==> config.mk <==
export PLATFORM = ihp-sg13g2
export DESIGN_NAME = register_file
export DESIGN_NICKNAME = d
export VERILOG_FILES = /design/src/rtl/register_file_pkg.sv /design/src/rtl/register_file_ctrl.sv /design/src/rtl/register_file.sv
export SDC_FILE = /design/constraint.sdc
export NUM_CORES = 2
export LEC_CHECK = 0
export ABC_AREA = 1
export BUFFER_PORTS_ARGS = -buffer_cell sg13g2_buf_4
export CAP_MARGIN = 10
export CORE_MARGIN = 20
export CORE_UTILIZATION = 50
export DETAILED_ROUTE_END_ITERATION = 8
export GPL_ROUTABILITY_DRIVEN = 0
export PLACE_DENSITY = 0.79
export RECOVER_POWER = 50
export REMOVE_ABC_BUFFERS = 1
export SYNTH_ARGS = -nofsm -noshare
export SYNTH_HDL_FRONTEND = slang
export SYNTH_SLANG_ARGS = --single-unit
==> constraint.sdc <==
create_clock -name clk -period 1.6 [get_ports clk]
set_input_delay 0.32 -clock clk [delete_from_list [all_inputs] [get_ports clk]]
set_output_delay 0.32 -clock clk [all_outputs]
set_load 0.01 [all_outputs]
==> src/rtl/register_file_pkg.sv <==
// Shared sizing defaults and control FSM encoding for the register file.
package register_file_pkg;

    localparam int DATA_W_DEF = 32;
    localparam int ADDR_W_DEF = 5;
    localparam int NUM_RD     = 2;

    typedef enum logic [1:0] {
        IDLE    = 2'd0,
        WRITING = 2'd1,
        DONE    = 2'd2
    } rf_state_t;

endpackage

==> src/rtl/register_file_ctrl.sv <==
// Write-burst tracker: raises register_done for one cycle after each burst ends.
module register_file_ctrl
    import register_file_pkg::*;
(
    input  logic      clk,
    input  logic      rst_n,
    input  logic      en,
    input  logic      reg_write,
    output rf_state_t state,
    output logic      register_done
);

    // Disabling the block drops any burst in progress silently.
    always_ff @(posedge clk or negedge rst_n) begin
        if (!rst_n) begin
            state         <= IDLE;
            register_done <= 1'b0;
        end else if (!en) begin
            state         <= IDLE;
            register_done <= 1'b0;
        end else begin
            register_done <= 1'b0;
            case (state)
                IDLE: begin
                    if (reg_write) state <= WRITING;
                end
                WRITING: begin
                    if (!reg_write) begin
                        state         <= DONE;
                        register_done <= 1'b1;
                    end
                end
                DONE: begin
                    state <= reg_write ? WRITING : IDLE;
                end
                default: state <= IDLE;
            endcase
        end
    end

endmodule

==> src/rtl/register_file.sv <==
// 2-read/1-write register file, r0 hardwired to zero, registered write-first reads.
module register_file
    import register_file_pkg::*;
#(
    parameter int DATA_W = DATA_W_DEF,
    parameter int ADDR_W = ADDR_W_DEF
) (
    input  logic              clk,
    input  logic              rst_n,
    input  logic              en,
    input  logic              reg_write,
    input  logic [ADDR_W-1:0] read_reg1,
    input  logic [ADDR_W-1:0] read_reg2,
    input  logic [ADDR_W-1:0] write_reg,
    input  logic [DATA_W-1:0] write_data,
    output logic [DATA_W-1:0] read_data1,
    output logic [DATA_W-1:0] read_data2,
    output logic              register_done
);

    localparam int NREGS = 2 ** ADDR_W;

    logic [DATA_W-1:0]                regs [NREGS];
    logic                             wr_hit;
    logic [NUM_RD-1:0][ADDR_W-1:0]    rd_addr;
    logic [NUM_RD-1:0][DATA_W-1:0]    rd_q;
    rf_state_t                        state;

    assign wr_hit     = en && reg_write && (write_reg != '0);
    assign rd_addr[0] = read_reg1;
    assign rd_addr[1] = read_reg2;
    assign read_data1 = rd_q[0];
    assign read_data2 = rd_q[1];

    // regs[0] only ever holds its reset value.
    always_ff @(posedge clk or negedge rst_n) begin
        if (!rst_n) begin
            for (int i = 0; i < NREGS; i++) regs[i] <= '0;
        end else if (wr_hit) begin
            for (int i = 1; i < NREGS; i++)
                if (write_reg == ADDR_W'(i)) regs[i] <= write_data;
        end
    end

    for (genvar p = 0; p < NUM_RD; p++) begin : g_rd
        always_ff @(posedge clk or negedge rst_n) begin
            if (!rst_n) begin
                rd_q[p] <= '0;
            end else if (en) begin
                if (rd_addr[p] == '0)
                    rd_q[p] <= '0;
                else if (wr_hit && (write_reg == rd_addr[p]))
                    rd_q[p] <= write_data;
                else
                    rd_q[p] <= regs[rd_addr[p]];
            end
        end
    end

    register_file_ctrl u_ctrl (
        .clk           (clk),
        .rst_n         (rst_n),
        .en            (en),
        .reg_write     (reg_write),
        .state         (state),
        .register_done (register_done)
    );

endmodule

=== Yosys cells after proc, flatten, opt, wreduce, memory -nomap -nowiden ===
Cells that the tools add are included.

* Order comparisons: 2
* Equal/unequal tests: 37
* Multiplexer cells: 18
* Bitwise gates (word level): 2
* Reduce and logical (&&, ||, !) cells: 40

{| class="wikitable"
|+ Operators by type and width
! operator !! number
|-
| $bmux W32 S5 || 2
|-
| $mux W32 || 8
|-
| $eq A5 B5 Y1 const B || 16
|-
| $reduce_and A2 Y1 || 32
|-
| $eq A5 B4 Y1 const B || 8
|-
| $eq A5 B3 Y1 const B || 4
|-
| $ge A6 B6 Y1 const B || 2
|-
| $not A5 Y6 || 2
|-
| $eq A5 B2 Y1 const B || 2
|-
| $eq A5 B5 Y1 || 2
|-
| $logic_not A5 Y1 || 2
|-
| $mux W2 || 3
|-
| $ne A3 B3 Y1 const B || 2
|-
| $pmux W2 S3 || 1
|-
| $eq A5 B1 Y1 const B || 1
|-
| $reduce_bool A5 Y1 || 1
|-
| $logic_and A1 B1 Y1 || 4
|-
| $mux W1 || 4
|-
| $eq A2 B1 Y1 const B || 1
|-
| $eq A2 B2 Y1 const B || 1
|-
| $logic_not A2 Y1 || 1
|}

* Register bits: 1059
* Output and inout bits: 65
* Logic and storage cells: 134

=== Logic depth before layout (Yosys ltp) ===
* Word-level depth: 6
* Gate-level depth with buffers: 16
* Mapped depth without buffers: 12

=== Modules after synthesis ===
From an unflattened synthesis, not the netlist that was laid out.

* Cell total of the unflattened synthesis: 8183
* Area total of the unflattened synthesis: 116972.0 sq um

{| class="wikitable"
|+ By module, submodules not included
! module !! instances !! cells an instance !! area an instance (sq um)
|-
| register_file || 1 || 8170 || 116743.4
|-
| register_file_ctrl || 1 || 13 || 228.6
|}

=== Worst setup path after synthesis ===
No wires, ideal clock.

* Path kind: input to register
* Start: input port read_reg1[0]
* End: register rd_q (netlist bit read_data1[27])
* Setup time: 123 ps
* Arrival time: 1162 ps
* Data required time: 1477 ps
* Path slack: 315 ps
* Cell stages on the path: 14
* Path buffers: 5
* Cell sequence: buf_16 inv_8 buf_16 nor2_2 buf_8 buf_16 buf_16 a21oi_2 o21ai_1 nand3_1 nor2b_1 nor2_2 nand2_1 a21oi_1

* Word-level cells in the longest chain between the ends: 6

{| class="wikitable"
|+ Ends and longest elaborated chain
! element !! line !! text
|-
| from (decl) || register_file.sv:12 || <nowiki>input logic [ADDR_W-1:0] read_reg1,</nowiki>
|-
| $not A5 Y6 (implied by the code) || register_file.sv:55 || <nowiki>rd_q[p] <= regs[rd_addr[p]];</nowiki>
|-
| $bmux W32 S5 || register_file.sv:55 ||
|-
| $mux W32 (implied by the code) (2 in a row) || register_file.sv:55 ||
|-
| $mux W32 || register_file.sv:52 || <nowiki>else if (wr_hit && (write_reg == rd_addr[p]))</nowiki>
|-
| $mux W32 * || register_file.sv:50 || <nowiki>if (rd_addr[p] == '0)</nowiki>
|-
| to (signal, indexed assignment) || register_file.sv:53 || <nowiki>rd_q[p] <= write_data;</nowiki>
|-
| to (signal, indexed assignment) || register_file.sv:55 ||
|-
| to (decl) || register_file.sv:26 || <nowiki>logic [NUM_RD-1:0][DATA_W-1:0] rd_q;</nowiki>
|}

Every way passes the cells marked *; elsewhere a longest branch is shown, timed or not. The select of a mux whose other input is x is not followed.
A chain may end at the register's enable or synchronous reset.

=== Final worst setup path ===
* Start: input port reg_write
* End: register regs[312] (netlist bit)

* Word-level cells in the longest chain between the ends: 3

{| class="wikitable"
|+ Ends and longest elaborated chain
! element !! line !! text
|-
| from (decl) || register_file.sv:11 || <nowiki>input logic reg_write,</nowiki>
|-
| $logic_and A1 B1 Y1 (2 in a row) || register_file.sv:29 || <nowiki>assign wr_hit = en && reg_write && (write_reg != '0);</nowiki>
|-
| $reduce_and A2 Y1 (no line) || - ||
|-
| to (signal, indexed assignment) || register_file.sv:41 || <nowiki>if (write_reg == ADDR_W'(i)) regs[i] <= write_data;</nowiki>
|-
| to (decl) || register_file.sv:23 || <nowiki>logic [DATA_W-1:0] regs [NREGS];</nowiki>
|}

No other way between the ends.

==> results list <==
- Arrival time worst endpoint: 1910 ps
* Number of max-fanout violations in the final report: 2
- Worst-path maximum fanout: 8
* Worst-Skew Late Latency: ~430 ps
* Slowest cell on the critical path: sg13g2_nor2_1
- A synthesized cell averages 14.4 um^2.
- The number of pins with negative max-slew slack in the final report came to 0.
- For this run, the detailed router's first-pass iteration total came to 8.
- The worst setup path is launched from a primary input.
* Metal4 wire length: ~43000 um
- Overall overflow remaining after global route: 0
- Final setup fails: 12
* Pin count of the biggest net entering global routing: 17
- Once detailed placement completed, the half-perimeter wirelength came to 258000 um.
* Number of cell rows: 128
- The run finished, with violations left.
- The checks that failed: max-fanout violations, negative setup slack.
* Register bit total from synthesis: 1059
- Count of boundary I/O pins: between 100 and 150
- Basic-gate share of the synthesized area counting and, or, nand and nor cells: 0.259
- The clock tree synthesis step divided the H-tree into 5 levels.
- Of the post-synthesis cell area, the dominant cell type holds 0.436.
- Core Box Area: 0.236 mm^2
- Setup repair bufs after CTS: 0
- Avg Vias per Cell: 7.06
- Element type at the critical path end: register
- Measured against the total synthesized area, the mux share comes to 0.000457.
* Wire length of the first global-routing pass: about 500000 um
- The flow inserted 0 tap cells.
- The area growth from synthesis to layout is 14.3%.
- Final net count: approximately 9600
- Data on the critical path is required at its endpoint by about 1900 ps.
- Library cell with the highest instance count after synthesis: sg13g2_nand2_1
* Complex-gate fraction of the synthesized area: 0.157
- Measured along the x axis, the die boundary spans 528 um.
- Across the routed clock network, the largest skew measured is 16.4 ps.
- Largest family of logic cells by synthesized area: simple AND/OR/NAND/NOR gates
- Count of input and output buffers: 115
- Most used cell along the critical path: sg13g2_buf_1
- Clock transition at the registers of the reported paths: 30 ps
- Number of maximum-capacitance constraint violations: 0
- Setup_tns: -130 ps
- The largest single stage delay on the critical path is 240 ps.
* Initial Utilization: 0.504
- Clock sink count: around 1100
- The die is 528 um tall.
- Vias in the first global route: between 60000 and 70000
- Synthesis produced a netlist whose cell count is 8292.
* Maximum ir drop on the vdd rail: 31.5 mV
- For this run, the number of Yosys warnings is 1.
* CTS Buf Count: between 150 and 200
- Of the total synthesized cell area, the portion taken by XOR and XNOR cells is 0.00122.
- Iteration-0 DRC Markers: 6176
- Counting distinct cell types in the post-synthesis netlist gives 33.
- TritonCTS built the clock tree.
* RSZ-0062 raised after global routing: false
- Average wire length per cell after detail routing: 35.6 um
- After detailed routing, the Metal3 layer carries 153000 um of wire.
- Smallest setup slack after layout: -28.1 ps
- Based on the critical path, the design can be clocked at up to roughly 0.61 GHz.
- Clk Tree Root Cell: sg13g2_buf_16
- In the final layout, the share of cells above drive strength 1 is 0.130.
- For the pin with the worst max-slew slack, the measured transition is 669 ps.
* Library cell occupying the most area in the post-synthesis netlist: sg13g2_dfrbpq_1
- Across every metal layer, demand over resource in global routing totals 0.153.
- The critical path goes through buf_4 > nand2_1 > buf_1 > nor2_1 > buf_1 > nand2_1 > buf_1 > buf_1 > buf_1 > o21ai_1.
* Final Hold Violating Endpoints: 0
* Die ar.: between 0.2 and 0.3 mm^2
- Maximum buffer depth of the clock tree: 4
* LEAKAGE: 7310 nW
- Class of the most critical setup path: in2reg
- Antenna violations before repair: 0
- Non-filler cells in the finished layout: ~9600
* Via count: 67500
* Cell area after technology mapping: approximately 0.12 mm^2
- For this run, the leading register cell type out of synthesis is sg13g2_dfrbpq_1.
- In this run, placement finished with an instance count of 9340.
- Of the synthesized area, sequential elements account for 0.436.
- Drt drc: 0
- Power spread over the standard cell area amounts to 566 mW/mm^2.
- In the finished design, the share of the clock period the worst path needs comes to 1.02.
- Once detail routing completed, the nets flagged for antenna violations numbered 0.
- By count the netlist is led by sg13g2_nand2_1, sg13g2_o21ai_1, sg13g2_dfrbpq_1, sg13g2_nand3_1, sg13g2_a21oi_1.
* Leading cell types by total area after synthesis: sg13g2_dfrbpq_1, sg13g2_nand2_1, sg13g2_o21ai_1, sg13g2_buf_8, sg13g2_nand3_1
* Worst relative slew slack: 0.733
- Path category of the worst min-delay check: in2reg
- After detailed routing, the wire length on Metal2 is 143000 um.
- Counting I/O delays and the setup requirement, the final critical path takes 1630 ps.
* Total routed wirelength: 341000 um
==> power by group <==
group	total, mW	internal (mW)	switching (mW)
Sequential	42.1	40.3	1.74
Combinational	9.11	3.71	5.40
Clock	25.8	17.1	8.66
==> worst max-delay path, delay by kind of cell <==
family,cells,cell delay [ps]
and+or+nand+nor,3,400
buffers and inverters,6,1090
AOI/OAI and AO/OA,1,90
==> repair_timing <==
| action | 4_1_cts | 5_1_grt |
|---|---|---|
| resized for setup | 1 | 3 |
| hold buffers | 24 | 0 |
| cloned | 0 | 0 |
| hold endpoints to repair | 24 | 0 |
| endpoints found under the setup margin | 2 | 10 |
==> registers in the layout, summed over array words and instances (netlist names) <==
signal,count
read_data1,32
read_data2,32
regs,992
u_ctrl.register_done,1
u_ctrl.state,2
==> path summary, 6_finish.rpt <==
kind	from	end	slack [ps]	depth (start not counted)
max	reg_write	regs[312]	-30	10
min	write_data[6]	regs[486]	110	3
max reg2reg	regs[783]	read_data1[15]	430	10
min reg2reg	u_ctrl.state[0]	u_ctrl.state[0]	280	1
max in group asynchronous	rst_n	regs[522]	30	5
min in group asynchronous	rst_n	u_ctrl.register_done	450	1
==> layout by cell type, fill, tap and decap left out <==
master                instances
sg13g2_nor3_2                 4
sg13g2_nand3b_1              14
sg13g2_a22oi_1               63
sg13g2_inv_4                  6
sg13g2_nor2b_1               38
sg13g2_nand2b_1             182
sg13g2_xnor2_1               10
sg13g2_nor2_2                16
sg13g2_nand2_2               13
sg13g2_o21ai_1             1351
sg13g2_dlygate4sd3_1         24
sg13g2_antennanp              3
sg13g2_inv_1                454
sg13g2_nand3_1              612
sg13g2_nor3_1                97
sg13g2_a21oi_2               25
sg13g2_buf_16               225
sg13g2_a21oi_1              583
sg13g2_inv_8                  3
sg13g2_nand4_1               20
sg13g2_buf_8                328
sg13g2_inv_2                  5
sg13g2_and2_1                 1
sg13g2_buf_4                350
sg13g2_or2_1                  1
sg13g2_buf_1                817
sg13g2_nor4_1                 1
sg13g2_mux2_1                 3
sg13g2_nand2_1             2566
sg13g2_dfrbpq_1            1059
sg13g2_and3_1                 3
sg13g2_a21o_1                 7
sg13g2_nor2_1               406
sg13g2_or3_1                  1
sg13g2_buf_2                264
==> metal layers <==
metal   track usage  part of all wire  vias up
Metal5     0.000735            0.0069        -
Metal4       0.0247              0.13      233
Metal3        0.248              0.45     5338
Metal2        0.348              0.42    31400
Metal1            -                 -    30500
==> stage by stage <==
step	cell area [um^2]	setup WS (ps)	hold WS, ps	total power [mW]	util
after floorplan	104000	-577	248	46.1	-
after global placement	127000	-173	262	50.5	0.540
after detailed placement	128000	-567	271	51.0	0.541
after CTS	136000	38.9	3.28	76.5	0.578
after global routing	136000	29.1	24.5	78.7	0.576
final	136000	-28.1	106	77.0	0.576
==> area by class of cell <==
type                            instances  area, um^2
Antenna cell                            3        16.3
Clock buffer                          188        8530
Fill cell                           12300      100000
Inverter                              468        2630
Multi-Input combinational cell       6017       49700
Sequential cell                      1059       51900
Timing Repair Buffer                 1820       23200
==> logic make-up after synthesis <==
| logic type | after synthesis |
|---|---|
| buffers and inverters | 1216 |
| AND/OR/NAND/NOR | 3975 |
| flip-flops | 1059 |
| AO/OA/AOI/OAI | 2029 |
| multiplexers | 3 |
| XOR/XNOR | 10 |
(Power assumes the default switching activity.)
